## config.mk

```make
export PLATFORM = ihp-sg13g2
export DESIGN_NAME = mips_mc_ctrl_flat
export DESIGN_NICKNAME = d
export VERILOG_FILES = /design/src/rtl/mips_mc_ctrl_pkg.sv /design/src/rtl/mips_mc_ctrl_if.sv /design/src/rtl/mips_mc_ctrl_wait_timer.sv /design/src/rtl/mips_mc_ctrl.sv /design/src/flat_wrapper.sv
export SDC_FILE = /design/constraint.sdc
export NUM_CORES = 1
export LEC_CHECK = 0
export BUFFER_PORTS_ARGS = -buffer_cell sg13g2_buf_2
export CORE_AREA = 20 20 83 86
export DETAILED_ROUTE_END_ITERATION = 7
export DIE_AREA = 0 0 103 106
export MAX_ROUTING_LAYER = Metal4
export PLACE_DENSITY_LB_ADDON = 0.1
export SYNTH_ARGS = -nofsm -noshare
export SYNTH_HDL_FRONTEND = slang
export SYNTH_SLANG_ARGS = --single-unit
```

## constraint.sdc

```tcl
create_clock -name clk -period 0.8 [get_ports clk]
set_input_delay 0.04 -clock clk [delete_from_list [all_inputs] [get_ports clk]]
set_output_delay 0.04 -clock clk [all_outputs]
set_load 0.1 [all_outputs]
```

## src/rtl/mips_mc_ctrl_pkg.sv

```systemverilog
// ---------------------------------------------------------------------------
// mips_mc_pkg
// Shared definitions for the multicycle MIPS controller: state encoding,
// opcode/funct constants (same values as mips_op_codes_defines and
// mips_funct_defines), datapath select encodings and the packed control
// word driven by the FSM.
// ---------------------------------------------------------------------------
package mips_mc_pkg;

  // State encoding, 4 bits.
  localparam logic [3:0] ST_FETCH    = 4'd0;
  localparam logic [3:0] ST_DECODE   = 4'd1;
  localparam logic [3:0] ST_EXEC_R   = 4'd2;
  localparam logic [3:0] ST_EXEC_I   = 4'd3;
  localparam logic [3:0] ST_MEM_ADDR = 4'd4;
  localparam logic [3:0] ST_MEM_RD   = 4'd5;
  localparam logic [3:0] ST_MEM_RWB  = 4'd6;
  localparam logic [3:0] ST_MEM_WR   = 4'd7;
  localparam logic [3:0] ST_BRANCH   = 4'd8;
  localparam logic [3:0] ST_JUMP     = 4'd9;
  localparam logic [3:0] ST_JR       = 4'd10;
  localparam logic [3:0] ST_WB_R     = 4'd11;
  localparam logic [3:0] ST_WB_I     = 4'd12;
  localparam logic [3:0] ST_ERROR    = 4'd13;

  typedef enum logic [3:0] {
    S_FETCH    = ST_FETCH,
    S_DECODE   = ST_DECODE,
    S_EXEC_R   = ST_EXEC_R,
    S_EXEC_I   = ST_EXEC_I,
    S_MEM_ADDR = ST_MEM_ADDR,
    S_MEM_RD   = ST_MEM_RD,
    S_MEM_RWB  = ST_MEM_RWB,
    S_MEM_WR   = ST_MEM_WR,
    S_BRANCH   = ST_BRANCH,
    S_JUMP     = ST_JUMP,
    S_JR       = ST_JR,
    S_WB_R     = ST_WB_R,
    S_WB_I     = ST_WB_I,
    S_ERROR    = ST_ERROR
  } state_e;

  // Opcodes.
  localparam logic [5:0] OP_RTYPE = 6'h00;
  localparam logic [5:0] OP_J     = 6'h02;
  localparam logic [5:0] OP_JAL   = 6'h03;
  localparam logic [5:0] OP_BEQ   = 6'h04;
  localparam logic [5:0] OP_BNE   = 6'h05;
  localparam logic [5:0] OP_ADDI  = 6'h08;
  localparam logic [5:0] OP_SLTI  = 6'h0A;
  localparam logic [5:0] OP_ANDI  = 6'h0C;
  localparam logic [5:0] OP_ORI   = 6'h0D;
  localparam logic [5:0] OP_XORI  = 6'h0E;
  localparam logic [5:0] OP_LW    = 6'h23;
  localparam logic [5:0] OP_SW    = 6'h2B;

  // R-type funct values the controller cares about.
  localparam logic [5:0] FN_SLL = 6'h00;
  localparam logic [5:0] FN_SRL = 6'h02;
  localparam logic [5:0] FN_SRA = 6'h03;
  localparam logic [5:0] FN_JR  = 6'h08;

  // Datapath select encodings.
  localparam logic [1:0] ALUOP_ADD   = 2'b00;
  localparam logic [1:0] ALUOP_SUB   = 2'b01;
  localparam logic [1:0] ALUOP_FUNCT = 2'b10;
  localparam logic [1:0] ALUOP_IMM   = 2'b11;

  localparam logic [1:0] SRCA_PC    = 2'b00;
  localparam logic [1:0] SRCA_A     = 2'b01;
  localparam logic [1:0] SRCA_SHAMT = 2'b10;

  localparam logic [2:0] SRCB_B      = 3'b000;
  localparam logic [2:0] SRCB_FOUR   = 3'b001;
  localparam logic [2:0] SRCB_IMM    = 3'b010;
  localparam logic [2:0] SRCB_IMMSH2 = 3'b011;
  localparam logic [2:0] SRCB_BSHIFT = 3'b100;

  localparam logic [1:0] PCSRC_ALU    = 2'b00;
  localparam logic [1:0] PCSRC_ALUOUT = 2'b01;
  localparam logic [1:0] PCSRC_JUMP   = 2'b10;
  localparam logic [1:0] PCSRC_REGA   = 2'b11;

  localparam logic [1:0] REGDST_RT = 2'b00;
  localparam logic [1:0] REGDST_RD = 2'b01;
  localparam logic [1:0] REGDST_RA = 2'b10;

  localparam logic [1:0] M2R_ALUOUT = 2'b00;
  localparam logic [1:0] M2R_MDR    = 2'b01;
  localparam logic [1:0] M2R_PC     = 2'b10;

  localparam logic [1:0] ERR_NONE    = 2'b00;
  localparam logic [1:0] ERR_ILLEGAL = 2'b01;
  localparam logic [1:0] ERR_TMO     = 2'b10;

  // Full control word; all-zero is the idle / reset value.
  typedef struct packed {
    logic       mem_req;
    logic       mem_write;
    logic       ir_write;
    logic       reg_write;
    logic       pc_write;
    logic       pc_write_cond;
    logic       branch_ne;
    logic       i_or_d;
    logic [1:0] alu_src_a;
    logic [2:0] alu_src_b;
    logic [1:0] alu_op;
    logic [1:0] pc_source;
    logic [1:0] reg_dst;
    logic [1:0] mem_to_reg;
    logic       error;
    logic [1:0] err_code;
  } ctrl_t;

endpackage

```

## src/rtl/mips_mc_ctrl_if.sv

```systemverilog
// ---------------------------------------------------------------------------
// mips_mc_ctrl_if
// Bundle between the instruction register / memory and the multicycle
// controller, plus the controller's datapath select and enable outputs.
//   master : controller side (reads IR fields and mem_ready, drives controls)
//   slave  : datapath / memory side
// ---------------------------------------------------------------------------
interface mips_mc_ctrl_if #(
  parameter int OP_W    = 6,
  parameter int FUNCT_W = 6
);
  logic [OP_W-1:0]    Op_code;
  logic [FUNCT_W-1:0] Funct;
  logic               mem_ready;
  logic               mem_req;
  logic               MemWrite;
  logic               IRWrite;
  logic               RegWrite;
  logic               PCWrite;
  logic               PCWriteCond;
  logic               BranchNe;
  logic               IorD;
  logic [1:0]         ALUSrcA;
  logic [2:0]         ALUSrcB;
  logic [1:0]         ALUOp;
  logic [1:0]         PCSource;
  logic [1:0]         RegDst;
  logic [1:0]         MemtoReg;
  logic               error;
  logic [1:0]         err_code;

  modport master (
    input  Op_code, Funct, mem_ready,
    output mem_req, MemWrite, IRWrite, RegWrite, PCWrite, PCWriteCond,
           BranchNe, IorD, ALUSrcA, ALUSrcB, ALUOp, PCSource, RegDst,
           MemtoReg, error, err_code
  );

  modport slave (
    output Op_code, Funct, mem_ready,
    input  mem_req, MemWrite, IRWrite, RegWrite, PCWrite, PCWriteCond,
           BranchNe, IorD, ALUSrcA, ALUSrcB, ALUOp, PCSource, RegDst,
           MemtoReg, error, err_code
  );
endinterface

```

## src/rtl/mips_mc_ctrl_wait_timer.sv

```systemverilog
// ---------------------------------------------------------------------------
// mips_mc_wait_timer
// Saturating memory-stall counter with timeout compare. Only built when
// MIPS_MC_CTRL_MEMWAIT_EN is defined.
// Ports:
//   clk, rst   : clock, asynchronous active-low reset
//   clear_i    : restart the count (state change in the controller)
//   stall_i    : a memory state is waiting on mem_ready this cycle
//   timeout_o  : count has reached MEM_TIMEOUT-1 (0 when MEM_TIMEOUT == 0)
// ---------------------------------------------------------------------------
`ifdef MIPS_MC_CTRL_MEMWAIT_EN
module mips_mc_wait_timer #(
  parameter int TMO_W       = 8,
  parameter int MEM_TIMEOUT = 200
) (
  input  logic clk,
  input  logic rst,
  input  logic clear_i,
  input  logic stall_i,
  output logic timeout_o
);

  logic [TMO_W-1:0] cnt_q, cnt_d;

  // NOTE: cnt_d gets its hold value first so every path assigns it and no
  // latch is inferred.
  always_comb begin
    cnt_d = cnt_q;
    if (clear_i)
      cnt_d = '0;
    else if (stall_i && (cnt_q != '1))   // saturate, never wrap
      cnt_d = cnt_q + 1'b1;
  end

  // NOTE: state registers use non-blocking assignments so every flop samples
  // pre-edge values regardless of process ordering.
  always_ff @(posedge clk or negedge rst) begin
    if (!rst) cnt_q <= '0;
    else      cnt_q <= cnt_d;
  end

  generate
    if (MEM_TIMEOUT == 0) begin : g_no_tmo
      assign timeout_o = 1'b0;
    end else begin : g_tmo
      assign timeout_o = (cnt_q == TMO_W'(MEM_TIMEOUT - 1));
    end
  endgenerate

endmodule
`endif

```

## src/rtl/mips_mc_ctrl.sv

```systemverilog
// ---------------------------------------------------------------------------
// mips_mc_ctrl
// Multicycle MIPS control FSM (Moore; outputs decode from state, plus Funct
// for shifts/JR). Supports R-type, I-ALU, LW/SW, BEQ/BNE, J/JAL/JR, with a
// sticky ERROR state for illegal opcodes and memory timeouts.
// Configuration macro: MIPS_MC_CTRL_MEMWAIT_EN
//   defined   : mem_ready handshake and stall timeout are active
//   undefined : mem_ready ignored (treated as 1), no timeout logic
// Ports:
//   clk  : rising-edge clock
//   rst  : asynchronous active-low reset; also forces all outputs to 0
//   bus  : mips_mc_ctrl_if.master (Op_code, Funct, mem_ready in;
//          mem_req, enables, mux selects, error, err_code out)
// ---------------------------------------------------------------------------
module mips_mc_ctrl
  import mips_mc_pkg::*;
#(
  parameter int OP_W        = 6,
  parameter int FUNCT_W     = 6,
  parameter int TMO_W       = 8,
  parameter int MEM_TIMEOUT = 200
) (
  input  logic           clk,
  input  logic           rst,
  mips_mc_ctrl_if.master bus
);

  state_e     state_q, state_d;
  logic [1:0] err_q, err_d;
  ctrl_t      ctrl_c, ctrl_o;
  logic       mem_ok;     // the current memory access completes this cycle
  logic       tmo;        // stall limit reached

`ifdef MIPS_MC_CTRL_MEMWAIT_EN
  logic in_mem;
  assign in_mem = (state_q == S_FETCH) || (state_q == S_MEM_RD) ||
                  (state_q == S_MEM_WR);
  assign mem_ok = bus.mem_ready;

  // Any state change restarts the count, which covers entry to each memory
  // state; a ready in the timeout cycle still wins because mem_ok is tested
  // before tmo below.
  mips_mc_wait_timer #(
    .TMO_W      (TMO_W),
    .MEM_TIMEOUT(MEM_TIMEOUT)
  ) u_wait_timer (
    .clk      (clk),
    .rst      (rst),
    .clear_i  (state_d != state_q),
    .stall_i  (in_mem && !bus.mem_ready),
    .timeout_o(tmo)
  );
`else
  assign mem_ok = 1'b1;
  assign tmo    = 1'b0;
  logic unused_cfg;
  assign unused_cfg = ^{bus.mem_ready, (TMO_W > 0), (MEM_TIMEOUT > 0)};
`endif

  always_ff @(posedge clk or negedge rst) begin
    if (!rst) begin
      state_q <= S_FETCH;
      err_q   <= ERR_NONE;
    end else begin
      state_q <= state_d;
      err_q   <= err_d;
    end
  end

  always_comb begin
    state_d = state_q;
    err_d   = err_q;
    ctrl_c  = '0;
    case (state_q)
      S_FETCH: begin
        ctrl_c.mem_req   = 1'b1;
        ctrl_c.alu_src_a = SRCA_PC;
        ctrl_c.alu_src_b = SRCB_FOUR;
        ctrl_c.alu_op    = ALUOP_ADD;
        ctrl_c.pc_source = PCSRC_ALU;
        if (mem_ok) begin
          ctrl_c.ir_write = 1'b1;
          ctrl_c.pc_write = 1'b1;
          state_d         = S_DECODE;
        end else if (tmo) begin
          state_d = S_ERROR;
          err_d   = ERR_TMO;
        end
      end
      S_DECODE: begin
        ctrl_c.alu_src_a = SRCA_PC;
        ctrl_c.alu_src_b = SRCB_IMMSH2;   // precompute branch target
        ctrl_c.alu_op    = ALUOP_ADD;
        case (bus.Op_code)
          OP_W'(OP_RTYPE):
            state_d = (bus.Funct == FUNCT_W'(FN_JR)) ? S_JR : S_EXEC_R;
          OP_W'(OP_J), OP_W'(OP_JAL):
            state_d = S_JUMP;
          OP_W'(OP_BEQ), OP_W'(OP_BNE):
            state_d = S_BRANCH;
          OP_W'(OP_ADDI), OP_W'(OP_SLTI), OP_W'(OP_ANDI), OP_W'(OP_ORI),
          OP_W'(OP_XORI):
            state_d = S_EXEC_I;
          OP_W'(OP_LW), OP_W'(OP_SW):
            state_d = S_MEM_ADDR;
          default: begin
            state_d = S_ERROR;
            err_d   = ERR_ILLEGAL;
          end
        endcase
      end
      S_EXEC_R: begin
        if ((bus.Funct == FUNCT_W'(FN_SLL)) || (bus.Funct == FUNCT_W'(FN_SRL)) ||
            (bus.Funct == FUNCT_W'(FN_SRA))) begin
          ctrl_c.alu_src_a = SRCA_SHAMT;
          ctrl_c.alu_src_b = SRCB_BSHIFT;
        end else begin
          ctrl_c.alu_src_a = SRCA_A;
          ctrl_c.alu_src_b = SRCB_B;
        end
        ctrl_c.alu_op = ALUOP_FUNCT;
        state_d       = S_WB_R;
      end
      S_WB_R: begin
        ctrl_c.reg_dst    = REGDST_RD;
        ctrl_c.mem_to_reg = M2R_ALUOUT;
        ctrl_c.reg_write  = 1'b1;
        state_d           = S_FETCH;
      end
      S_EXEC_I: begin
        ctrl_c.alu_src_a = SRCA_A;
        ctrl_c.alu_src_b = SRCB_IMM;
        ctrl_c.alu_op    = ALUOP_IMM;
        state_d          = S_WB_I;
      end
      S_WB_I: begin
        ctrl_c.reg_dst    = REGDST_RT;
        ctrl_c.mem_to_reg = M2R_ALUOUT;
        ctrl_c.reg_write  = 1'b1;
        state_d           = S_FETCH;
      end
      S_MEM_ADDR: begin
        ctrl_c.alu_src_a = SRCA_A;
        ctrl_c.alu_src_b = SRCB_IMM;
        ctrl_c.alu_op    = ALUOP_ADD;
        state_d = (bus.Op_code == OP_W'(OP_LW)) ? S_MEM_RD : S_MEM_WR;
      end
      S_MEM_RD: begin
        ctrl_c.mem_req = 1'b1;
        ctrl_c.i_or_d  = 1'b1;
        if (mem_ok) begin
          state_d = S_MEM_RWB;
        end else if (tmo) begin
          state_d = S_ERROR;
          err_d   = ERR_TMO;
        end
      end
      S_MEM_RWB: begin
        ctrl_c.reg_dst    = REGDST_RT;
        ctrl_c.mem_to_reg = M2R_MDR;
        ctrl_c.reg_write  = 1'b1;
        state_d           = S_FETCH;
      end
      S_MEM_WR: begin
        ctrl_c.mem_req   = 1'b1;
        ctrl_c.i_or_d    = 1'b1;
        ctrl_c.mem_write = 1'b1;
        if (mem_ok) begin
          state_d = S_FETCH;
        end else if (tmo) begin
          state_d = S_ERROR;
          err_d   = ERR_TMO;
        end
      end
      S_BRANCH: begin
        ctrl_c.alu_src_a     = SRCA_A;
        ctrl_c.alu_src_b     = SRCB_B;
        ctrl_c.alu_op        = ALUOP_SUB;
        ctrl_c.pc_source     = PCSRC_ALUOUT;
        ctrl_c.pc_write_cond = 1'b1;
        ctrl_c.branch_ne     = (bus.Op_code == OP_W'(OP_BNE));
        state_d              = S_FETCH;
      end
      S_JUMP: begin
        ctrl_c.pc_source = PCSRC_JUMP;
        ctrl_c.pc_write  = 1'b1;
        if (bus.Op_code == OP_W'(OP_JAL)) begin
          ctrl_c.reg_dst    = REGDST_RA;
          ctrl_c.mem_to_reg = M2R_PC;
          ctrl_c.reg_write  = 1'b1;
        end
        state_d = S_FETCH;
      end
      S_JR: begin
        ctrl_c.pc_source = PCSRC_REGA;
        ctrl_c.pc_write  = 1'b1;
        state_d          = S_FETCH;
      end
      S_ERROR: begin
        ctrl_c.error    = 1'b1;
        ctrl_c.err_code = err_q;
      end
      default: state_d = S_FETCH;
    endcase
  end

  // Outputs are gated directly by rst so FETCH cannot pulse PCWrite/IRWrite
  // while reset is still asserted.
  assign ctrl_o = rst ? ctrl_c : '0;

  assign bus.mem_req     = ctrl_o.mem_req;
  assign bus.MemWrite    = ctrl_o.mem_write;
  assign bus.IRWrite     = ctrl_o.ir_write;
  assign bus.RegWrite    = ctrl_o.reg_write;
  assign bus.PCWrite     = ctrl_o.pc_write;
  assign bus.PCWriteCond = ctrl_o.pc_write_cond;
  assign bus.BranchNe    = ctrl_o.branch_ne;
  assign bus.IorD        = ctrl_o.i_or_d;
  assign bus.ALUSrcA     = ctrl_o.alu_src_a;
  assign bus.ALUSrcB     = ctrl_o.alu_src_b;
  assign bus.ALUOp       = ctrl_o.alu_op;
  assign bus.PCSource    = ctrl_o.pc_source;
  assign bus.RegDst      = ctrl_o.reg_dst;
  assign bus.MemtoReg    = ctrl_o.mem_to_reg;
  assign bus.error       = ctrl_o.error;
  assign bus.err_code    = ctrl_o.err_code;

endmodule

```

## src/flat_wrapper.sv

```systemverilog
// flat-port wrapper written by rule: the top's interface ports become plain ports
module mips_mc_ctrl_flat import mips_mc_pkg::*;
#(
  parameter int OP_W        = 6,
  parameter int FUNCT_W     = 6,
  parameter int TMO_W       = 8,
  parameter int MEM_TIMEOUT = 200
)
  (clk, rst, bus_Op_code, bus_Funct, bus_mem_ready, bus_mem_req, bus_MemWrite, bus_IRWrite, bus_RegWrite, bus_PCWrite, bus_PCWriteCond, bus_BranchNe, bus_IorD, bus_ALUSrcA, bus_ALUSrcB, bus_ALUOp, bus_PCSource, bus_RegDst, bus_MemtoReg, bus_error, bus_err_code);
  mips_mc_ctrl_if #(.OP_W(OP_W), .FUNCT_W(FUNCT_W)) bus_i ();
  input  logic clk;
  input  logic rst;
  input wire logic [$bits(bus_i.Op_code)-1:0] bus_Op_code;
  input wire logic [$bits(bus_i.Funct)-1:0] bus_Funct;
  input wire logic [$bits(bus_i.mem_ready)-1:0] bus_mem_ready;
  output wire logic [$bits(bus_i.mem_req)-1:0] bus_mem_req;
  output wire logic [$bits(bus_i.MemWrite)-1:0] bus_MemWrite;
  output wire logic [$bits(bus_i.IRWrite)-1:0] bus_IRWrite;
  output wire logic [$bits(bus_i.RegWrite)-1:0] bus_RegWrite;
  output wire logic [$bits(bus_i.PCWrite)-1:0] bus_PCWrite;
  output wire logic [$bits(bus_i.PCWriteCond)-1:0] bus_PCWriteCond;
  output wire logic [$bits(bus_i.BranchNe)-1:0] bus_BranchNe;
  output wire logic [$bits(bus_i.IorD)-1:0] bus_IorD;
  output wire logic [$bits(bus_i.ALUSrcA)-1:0] bus_ALUSrcA;
  output wire logic [$bits(bus_i.ALUSrcB)-1:0] bus_ALUSrcB;
  output wire logic [$bits(bus_i.ALUOp)-1:0] bus_ALUOp;
  output wire logic [$bits(bus_i.PCSource)-1:0] bus_PCSource;
  output wire logic [$bits(bus_i.RegDst)-1:0] bus_RegDst;
  output wire logic [$bits(bus_i.MemtoReg)-1:0] bus_MemtoReg;
  output wire logic [$bits(bus_i.error)-1:0] bus_error;
  output wire logic [$bits(bus_i.err_code)-1:0] bus_err_code;
  assign bus_i.Op_code = bus_Op_code;
  assign bus_i.Funct = bus_Funct;
  assign bus_i.mem_ready = bus_mem_ready;
  assign bus_mem_req = bus_i.mem_req;
  assign bus_MemWrite = bus_i.MemWrite;
  assign bus_IRWrite = bus_i.IRWrite;
  assign bus_RegWrite = bus_i.RegWrite;
  assign bus_PCWrite = bus_i.PCWrite;
  assign bus_PCWriteCond = bus_i.PCWriteCond;
  assign bus_BranchNe = bus_i.BranchNe;
  assign bus_IorD = bus_i.IorD;
  assign bus_ALUSrcA = bus_i.ALUSrcA;
  assign bus_ALUSrcB = bus_i.ALUSrcB;
  assign bus_ALUOp = bus_i.ALUOp;
  assign bus_PCSource = bus_i.PCSource;
  assign bus_RegDst = bus_i.RegDst;
  assign bus_MemtoReg = bus_i.MemtoReg;
  assign bus_error = bus_i.error;
  assign bus_err_code = bus_i.err_code;
  mips_mc_ctrl #(.OP_W(OP_W), .FUNCT_W(FUNCT_W), .TMO_W(TMO_W), .MEM_TIMEOUT(MEM_TIMEOUT)) u_core (.clk(clk), .rst(rst), .bus(bus_i));
endmodule
```

==> results of run 1 <==
==> synthesized netlist by cell type <==
| library cell | count | share of area, % |
|---|---|---|
| nor4_1 | 2 | 1.8 |
| dfrbpq_1 | 5 | 20 |
| nor3_2 | 2 | 2.6 |
| a21o_1 | 2 | 2.0 |
| and3_1 | 4 | 4.1 |
| nand2b_1 | 6 | 4.4 |
| buf_8 | 1 | 1.9 |
| and4_2 | 1 | 1.3 |
| nor2b_1 | 6 | 4.4 |
| nor2b_2 | 3 | 3.1 |
| nor2_1 | 9 | 5.3 |
| and2_1 | 7 | 5.1 |
| nand3_1 | 4 | 2.9 |
| o21ai_1 | 9 | 6.6 |
| and4_1 | 1 | 1.2 |
| or2_2 | 2 | 1.8 |
| inv_1 | 6 | 2.6 |
| a22oi_1 | 1 | 0.87 |
| or2_1 | 2 | 1.5 |
| or3_1 | 1 | 1.0 |
| nor3_1 | 4 | 2.9 |
| a21oi_2 | 1 | 1.2 |
| or3_2 | 1 | 1.2 |
| nand4_1 | 1 | 0.88 |
| buf_1 | 5 | 2.9 |
| nand3b_1 | 3 | 3.1 |
| a21oi_1 | 6 | 4.4 |
| buf_4 | 2 | 2.3 |
| buf_2 | 1 | 0.73 |
| tielo | 1 | 0.58 |
| nand2_1 | 6 | 3.5 |
| or4_1 | 2 | 2.3 |
==> registers in the layout (all words and copies together), names as in the netlist <==
name and count:
u_core.err_q 1, u_core.state_q 4
==> layout make-up <==
cell class                 instances  area (µm²)
timing repair buffer              95        1771
multi-input combinational         86       965.3
fill                             135       711.2
sequential                         5       252.2
inverter                           6       34.47
clock buffer                       3       27.22
tie                                1       7.258
clock inverter                     1       5.443
==> repair_timing <==
action / in CTS / in global routing
resized for setup: 22 / 10
setup buffers: 14 / 5
hold buffers: 0 / 0
setup endpoints to repair: 28 / 28
hold endpoints to repair: 0 / 0
pin swaps: 11 / 12
==> worst max-delay path: stages, from the launching register on <==
cell,delay [ns]
dfrbpq_2,0.21
nor2b_2,0.13
buf_2,0.10
nand2_2,0.08
nor3_2,0.14
a21o_2,0.14
buf_16,0.10
==> routing by layer <==
| metal | vias up | track usage (%) | part of all wire (%) |
|---|---|---|---|
| Metal1 | 543 | - | - |
| Metal2 | 508 | 18.07 | 60 |
| Metal3 | 43 | 7.176 | 36 |
| Metal4 | 0 | 0 | 4.2 |
| Metal5 | - | - | 0 |
==> stage by stage <==
step	setup slack, ns	instances	util [%]	hold slack (ns)	cell area (µm²)
floorplan	-0.6510	107	-	0.1370	1410
global placement	-0.09423	178	73.17	0.3081	2762
detailed placement	-0.1215	178	73.17	0.3320	2762
CTS	-0.2655	195	80.05	0.2796	3021
global route	-0.3575	197	81.15	0.2839	3063
finish	-0.2914	197	81.15	0.2760	3063
==> power groups by stage <==
stage / logic, mW / registers, mW / clock network (mW)
after floorplan: 1.58 / 0.545 / 0
final: 3.10 / 0.559 / 0.143
after global placement: 2.59 / 0.542 / 0
after global routing: 3.24 / 0.568 / 0.154
after detailed placement: 2.64 / 0.548 / 0
after CTS: 2.97 / 0.544 / 0.141
==> logic make-up (layout without fill, tap and decap cells) <==
kind of cell	count (synthesis)	after routing	share of synthesized area, %
compound gates	19	19	15.03
buf+inv	15	105	10.51
flops	5	5	19.71
other cells	1	1	0.5840
simple gates	67	67	54.16
==> worst max path at each step <==
| stage | cells past startpoint | endpoint | slack [ns] |
|---|---|---|---|
| floorplan | 4 | bus_ALUSrcB[2] | -0.65 |
| global placement | 5 | bus_ALUSrcB[2] | -0.09 |
| detailed placement | 6 | bus_RegDst[1] | -0.12 |
| CTS | 6 | bus_RegWrite | -0.27 |
| global route | 5 | bus_RegWrite | -0.36 |
| finish | 6 | bus_RegWrite | -0.29 |
==> results.yml, run 1 <==
run_status:
  status: "finished, violations left"
  violations: "negative setup slack"
yosys:
  synth.cell_area_um2: 1243
  synth_nets: 122
  synth_cell_type_count: 32
  syn_avg_cell_area_um2: 11.62
  ys.warnings.count: 1
  netlist_instances: 107
  yosys_register_bits: 5
  synth-seq-area-share_pct: 19.71
route:
  wl_metal4_um: 196
  wl_metal2_mm: 2.792
  antenna_left: 0
  viasPerCell: 5.553
  routedWlPerCell_um: 23.75
  drt_iter0_drc: 63
  drc_errors: 0
  vias: 1094
  routed_wl_mm: 4.678
  dr.pass1.iters: 4
  wl_metal3_mm: 1.689
layout:
  final_nets: 213
  area_growth_syn_to_layout_pct: 146.4
  final_cell_mix: "buf_1, buf_2, buf_16"
  layout-drive-gt1-share_pct: 55.33
  layout_commonest_cell: "buf_1"
  diodes: 0
grt:
  grtUsageTotal_pct: 8.270
  grt-ovfl-total: 0
  grt_antenna_before_repair: 0
  grt_max_degree: 9
  grt_pass1_wl_mm: 7.106
  grt_pass1_vias: 1038
clocking:
  cts_htree_levels: 1
  cts_tree: "built"
  cts-root-buf: "buf_2"
  cts_buffers: 3
  worstSkewPairLatency_ns: 0.14
  cts_sinks: 5
  clkTransAtPathRegs_ns: 0.04
  clock_path_buffers: 2
timing:
  setup_viol: 28
  drv_fanout: 0
  fmax_ghz: 0.9163
  hold_viol: 0
  finalSetupTns_ns: -5.638
  slew_headroom_pct: 93.68
  period_share_pct: 136.4
  finalClockSkew_ns: 0.001414
  slew_violations: 0
  tightest_slew_ns: 0.1585
  timing.final.crit_period_ns: 1.091
  rsz0062_at_grt: "yes"
  worst_slack_ns: -0.2914
critical_path:
  crit_type: "reg -> out"
  end_kind: "output pin"
  reg2reg_from: "u_core.state_q[2]"
  reg2reg_depth: 6
  cp-startpoint: "u_core.state_q[3]"
  r2r-end: "u_core.state_q[3]"
  critPathArrivalTime_ns: 1.05
  cp-start-kind: "register"
  critPathMaxFanout: 3
  crit_required_ns: 0.76
  r2r_slack_ns: -0.22
die:
  dieArea_um2: 10920
  io_pins: 39
  initial_core_util_pct: 32.93
  fp.coreArea_um2: 3774
  taps: 0
  fp.dieW_um: 103
  rows: 16
  die_height_um: 106
pwr:
  power_density_nw_per_um2: 1240
  sw_frac_of_total_pct: 44.15
  p_int_mw: 2.121
  worst_ir_drop_vdd_v: 0.01987
  p_comb_share_pct: 81.5
  p_leak_nw: 97.96
  p_sw_mw: 1.677
  seq_power_share_pct: 14.7
  pwr-share-clk_pct: 3.8
  p_total_mw: 3.798
placement:
  post-dp-hpwl_mm: 3.598
  io_buffers: 36
  place.gp.congestion: 0.6651
hold_path:
  hold_class: "in -> async"
job:
  cap_violations: 0
Note: power is estimated with default switching activity, not from simulation.
==> run 2, diff against run 1 <==
--- a/config.mk
+++ b/config.mk
@@ -5,6 +5,7 @@
 export SDC_FILE = /design/constraint.sdc
 export NUM_CORES = 1
 export LEC_CHECK = 0
+export ABC_AREA = 1
 export BUFFER_PORTS_ARGS = -buffer_cell sg13g2_buf_2
 export CORE_AREA = 20 20 83 86
 export DETAILED_ROUTE_END_ITERATION = 7
==> results.yml, run 2 <==
run_status:
  status: "finished, violations left"
  violations: "negative setup slack"
yosys:
  ys.warnings.count: 1
  netlist_instances: 120
  synth-seq-area-share_pct: 20.58
  syn_avg_cell_area_um2: 9.919
  ys_top_cells_by_area: "dfrbpq_1, nand2_1, nor2_1"
  synthTopCellsByCount: "inv_1, nand2_1, nor2_1"
  synth.cell_area_um2: 1190
  synth_nets: 135
  synth_cell_type_count: 23
  synth.largest_area_cell: "dfrbpq_1"
  synth_ff_type: "dfrbpq_1"
  synth_top_area_share_pct: 20.58
  yosys_register_bits: 5
timing:
  slew_headroom_pct: 90.63
  fmax_ghz: 0.9335
  setup_viol: 28
  tightest_slew_ns: 0.2350
  hold_viol: 0
  rsz0062_at_grt: "yes"
  drv_fanout: 0
  period_share_pct: 133.9
  finalSetupTns_ns: -5.081
  worst_slack_ns: -0.2713
  timing.final.crit_period_ns: 1.071
  finalClockSkew_ns: 0.006722
  fin_hold_ws_ns: 0.2084
  slew_violations: 0
die:
  fp.coreArea_um2: 3774
  dieArea_um2: 10920
  taps: 0
  io_pins: 39
  initial_core_util_pct: 31.54
  rows: 16
  fp.dieW_um: 103
  die_height_um: 106
clocking:
  cts-root-buf: "buf_2"
  worstSkewPairLatency_ns: 0.15
  cts_buffers: 3
  clkTransAtPathRegs_ns: 0.04
  clock_path_buffers: 2
  cts_htree_levels: 1
  cts_tree: "built"
  cts_sinks: 5
hold_path:
  worstHoldEndpoint: "u_core.state_q[1]"
  hold_start: "bus_Op_code[3]"
  whs_path_depth: 4
  hold_class: "in -> reg"
layout:
  instances_no_fill: 213
  fillerInstances: 140
  final_area_um2: 3035
  multiInputGateArea_um2: 914.5
  top_regs: "u_core.state_q x4, u_core.err_q x1"
  final_nets: 229
  final_core_util_pct: 80.43
  layout_commonest_cell: "buf_1"
  top_register: "u_core.state_q"
  area_growth_syn_to_layout_pct: 155.0
  diodes: 0
  final_cell_mix: "buf_1, buf_2, buf_16"
  largest_reg_flops: 4
  regArea_um2: 252.2
  layout-drive-gt1-share_pct: 58.69
critical_path:
  critPathArrivalTime_ns: 1.03
  crit_type: "reg -> out"
  cpPeakStageDelay_ns: 0.20
  cp-start-kind: "register"
  cp_num_buf_inv: 5
  critPathMaxFanout: 4
  cp_top_family: "buffers and inverters"
  end_kind: "output pin"
  reg2reg_depth: 9
  worstPathCellList: "buf_1 -> nor2_2 -> inv_2 -> buf_8 -> nor3_2 -> inv_2 -> nor2_2 -> buf_16"
  reg2reg_from: "u_core.state_q[3]"
  crit_slowest_cell: "dfrbpq_2"
  r2r-end: "u_core.state_q[1]"
  crit_required_ns: 0.76
  r2r_slack_ns: -0.16
pwr:
  p_int_mw: 2.037
  seq_power_share_pct: 15.1
  p_sw_mw: 1.799
  sw_frac_of_total_pct: 46.90
  worst_ir_drop_vdd_v: 0.01035
  pwr-share-clk_pct: 3.8
  p_comb_share_pct: 81.1
  power_density_nw_per_um2: 1264
  p_leak_nw: 96.77
route:
  vias: 1061
  routed_wl_mm: 4.551
  viasPerCell: 4.981
  drc_errors: 0
  antenna_left: 0
  dr.pass1.iters: 4
  drt_iter0_drc: 79
  routedWlPerCell_um: 21.37
placement:
  dpl.cell_count: 192
  post_dp_cell_area_um2: 2707
  io_buffers: 36
  place.gp.congestion: 0.6352
  post-dp-hpwl_mm: 3.467
grt:
  grt_pass1_wl_mm: 6.645
  grtUsageTotal_pct: 7.891
  grt-ovfl-total: 0
  grt_max_degree: 8
  grt_pass1_vias: 1054
  grt_antenna_before_repair: 0
job:
  cap_violations: 0
## run 2: cell count changes in the layout (fill, tap and decap cells not counted), sizes merged, moves of 4 or more
cell	change
inv	+19
nand2	+19
nor2	+17
nor2b	-7
and2	-6
o21ai	-4
or2	-4
## run 2: cell type report
cell class / instances / area share, %
Sequential cell: 5 / 8.308
Multi-Input combinational cell: 86 / 30.13
Timing Repair Buffer: 92 / 54.45
Clock inverter: 1 / 0.1793
Clock buffer: 3 / 0.8966
Tie cell: 1 / 0.2391
Inverter: 25 / 5.798
## run 2: worst max path at each step
stage | from | end | slack [ns] | depth (start not counted)
after global placement | u_core.state_q[1] | u_core.state_q[0] | -0.07 | 8
final | u_core.state_q[3] | bus_MemWrite | -0.27 | 8
after global routing | u_core.state_q[2] | bus_IRWrite | -0.33 | 7
after floorplan | u_core.state_q[2] | bus_RegWrite | -0.78 | 6
after detailed placement | u_core.state_q[3] | bus_RegWrite | -0.09 | 8
after CTS | u_core.state_q[3] | bus_ALUSrcA[1] | -0.23 | 5
## run 2: what timing repair did
action	4_1_cts	5_1_grt
pin swaps	15	19
gates resized for setup	20	25
endpoints found under the hold margin	0	0
hold buffers	0	0
setup buffers	10	12
setup endpoints to repair	28	28
## run 2: power groups by stage
| stage | clock, mW | combinational (mW) | sequential, mW |
|---|---|---|---|
| 4_1_cts | 0.147 | 2.76 | 0.572 |
| 3_5_place_dp | 0 | 2.58 | 0.578 |
| 2_1_floorplan | 0 | 1.31 | 0.586 |
| 6_report | 0.146 | 3.11 | 0.579 |
| 5_1_grt | 0.157 | 3.27 | 0.589 |
| 3_3_place_gp | 0 | 2.55 | 0.575 |
## run 2: worst min-delay path, delay by kind of cell
kind / cells / cell delay, ns
compound gates: 1 / 0.07
buf+inv: 2 / 0.14
simple gates: 1 / 0.04
## run 2: cell families (layout without fill, tap and decap cells)
logic type             Yosys count  in the layout  synth area share (%)
flip-flops                       5              5                 20.58
other                            1              1                0.6098
AND/OR/NAND/NOR                 76             76                 57.01
buffers and inverters           28            121                 14.18
AO/OA/AOI/OAI                   10             10                 7.622
## run 2: layer usage
layer,track usage [%],vias to the layer above,wire [µm]
Metal1,-,555,-
Metal5,-,-,0
Metal3,7.834,26,1806
Metal2,15.86,480,2603
Metal4,0,0,141
## run 2: metrics by stage
| step | power [mW] | setup slack, ns |
|---|---|---|
| 2_1_floorplan | 1.896 | -0.7787 |
| 3_3_place_gp | 3.126 | -0.07373 |
| 3_5_place_dp | 3.163 | -0.08687 |
| 4_1_cts | 3.475 | -0.2251 |
| 5_1_grt | 4.015 | -0.3258 |
| 6_report | 3.836 | -0.2713 |
==> run 3, diff against run 2 <==
--- a/config.mk
+++ b/config.mk
@@ -11,7 +11,7 @@
 export DETAILED_ROUTE_END_ITERATION = 7
 export DIE_AREA = 0 0 103 106
 export MAX_ROUTING_LAYER = Metal4
-export PLACE_DENSITY_LB_ADDON = 0.1
+export PLACE_DENSITY = 0.63
 export SYNTH_ARGS = -nofsm -noshare
 export SYNTH_HDL_FRONTEND = slang
 export SYNTH_SLANG_ARGS = --single-unit
==> results.yml, run 3 (synthesis gave the netlist of run 2 again) <==
run_status:
  status: "finished, violations left"
  violations: "negative setup slack"
clocking:
  cts_tree: "built"
  clock_path_buffers: 2
  cts_sinks: 5
  cts_hold_repair.buffers: 0
  cts_buffers: 3
  cts_htree_levels: 1
  worstSkewPairLatency_ns: 0.16
  clkTransAtPathRegs_ns: 0.04
  cts-root-buf: "buf_2"
critical_path:
  reg2reg_from: "u_core.state_q[2]"
  r2r-end: "u_core.state_q[3]"
  reg2reg_depth: 9
  crit_required_ns: 0.76
  cp-start-kind: "register"
  critPathMaxFanout: 4
  crit_type: "reg -> out"
  cpPeakStageDelay_ns: 0.22
  r2r_slack_ns: -0.22
  crit_slowest_cell: "dfrbpq_2"
  end_kind: "output pin"
  worstPathCellList: "inv_2 -> nor3_2 -> inv_2 -> buf_1 -> nor2_2 -> nor2_2 -> nand3_1 -> buf_16"
  critPathArrivalTime_ns: 1.07
placement:
  io_buffers: 36
  place.gp.congestion: 0.6319
  dpl.cell_count: 194
  post-dp-hpwl_mm: 3.504
  pre_cts_slack_ns: -0.09985
pwr:
  p_leak_nw: 99.15
  worst_ir_drop_vdd_v: 0.01812
  power_density_nw_per_um2: 1276
  p_total_mw: 3.859
timing:
  slew_headroom_pct: 91.66
  finalSetupTns_ns: -6.304
  setup_viol: 28
  worst_slack_ns: -0.3099
  fmax_ghz: 0.9010
  slew_violations: 0
  rsz0062_at_grt: "yes"
  hold_viol: 0
  period_share_pct: 138.7
  drv_fanout: 0
  timing.final.crit_period_ns: 1.110
  finalClockSkew_ns: 0.01034
  tightest_slew_ns: 0.2090
route:
  routedWlPerCell_um: 24.76
  viasPerCell: 5.442
  wl_metal3_mm: 2.063
  vias: 1181
  wl_metal2_mm: 2.860
  drc_errors: 0
  dr.pass1.iters: 4
  routed_wl_mm: 5.374
  wl_metal4_um: 450
  antenna_left: 0
  drt_iter0_drc: 250
die:
  dieArea_um2: 10920
  rows: 16
  fp.coreArea_um2: 3774
  initial_core_util_pct: 31.54
  taps: 0
  io_pins: 39
  die_height_um: 106
  fp.dieW_um: 103
grt:
  grtUsageTotal_pct: 9.231
  grt_antenna_before_repair: 0
  grt_pass1_vias: 1143
  grt_max_degree: 8
  grt_pass1_wl_mm: 7.660
  grt-ovfl-total: 0
layout:
  final_core_util_pct: 80.14
  instances_no_fill: 217
  layout_commonest_cell: "buf_1"
  area_growth_syn_to_layout_pct: 154.1
  largest_reg_flops: 4
  diodes: 0
  layout-drive-gt1-share_pct: 55.76
  final_nets: 233
  top_regs: "u_core.state_q x4, u_core.err_q x1"
  final_cell_mix: "buf_1, buf_2, buf_16"
  top_register: "u_core.state_q"
hold_path:
  whs_path_depth: 4
  hold_class: "in -> reg"
  worstHoldEndpoint: "u_core.state_q[1]"
  hold_start: "bus_Op_code[3]"
job:
  cap_violations: 0
## run 3: cell types whose count changed in the layout (fill, tap and decap cells not counted), moves of 2 or more
cell     change
nand2_2      -3
buf_8        -2
buf_2        +2
buf_1        +2
nand2_1      +3
buf_4        +2
## run 3: how the worst max path moves through the flow
| stage | startpoint | end | slack, ns |
|---|---|---|---|
| after floorplan | u_core.state_q[2] | bus_RegWrite | -0.78 |
| after global placement | u_core.state_q[3] | bus_RegWrite | -0.1 |
| after detailed placement | u_core.state_q[3] | bus_RegWrite | -0.1 |
| after CTS | u_core.state_q[2] | bus_RegWrite | -0.24 |
| after global routing | u_core.state_q[3] | bus_RegWrite | -0.38 |
| final | u_core.state_q[3] | bus_RegWrite | -0.31 |
## run 3: where the power goes
| part | switching, mW | total (mW) | internal [mW] |
|---|---|---|---|
| Combinational | 1.70 | 3.13 | 1.43 |
| Sequential | 0.0883 | 0.578 | 0.490 |
| Clock | 0.0768 | 0.154 | 0.0776 |
## run 3: layer usage
layer	GRT usage, %	vias up	share of wire, %
Metal5	-	-	0
Metal4	0.7816	0	8.4
Metal3	8.558	77	38
Metal2	18.62	539	53
Metal1	-	565	-
## run 3: worst max-delay path, delay by kind of cell, from the launching register on
family | cells | cell delay, ns
DFF | 1 | 0.22
and+or+nand+nor | 4 | 0.36
buffers and inverters | 4 | 0.35
## run 3: what timing repair did
item | in CTS | in global routing
pin swaps | 20 | 12
endpoints found under the setup margin | 28 | 28
gates cloned | 0 | 0
setup buffers | 12 | 11
resized for setup | 22 | 8
## run 3: cell type report
| type | instances | area (µm²) |
|---|---|---|
| flip-flops and latches | 5 | 252.2 |
| clock buffers | 3 | 27.22 |
| inverters | 25 | 170.6 |
| multi-input cells | 86 | 894.5 |
| clock inverters | 1 | 5.443 |
| tie cells | 1 | 7.258 |
| repair buffers | 96 | 1667 |
| fillers | 131 | 749.3 |
## run 3: per-stage QoR
step | instance area [µm²] | hold WS [ns]
finish | 3025 | 0.2023
global route | 3025 | 0.2269
CTS | 2936 | 0.1990
detailed placement | 2734 | 0.3050
global placement | 2734 | 0.2925
floorplan | 1359 | 0.1370
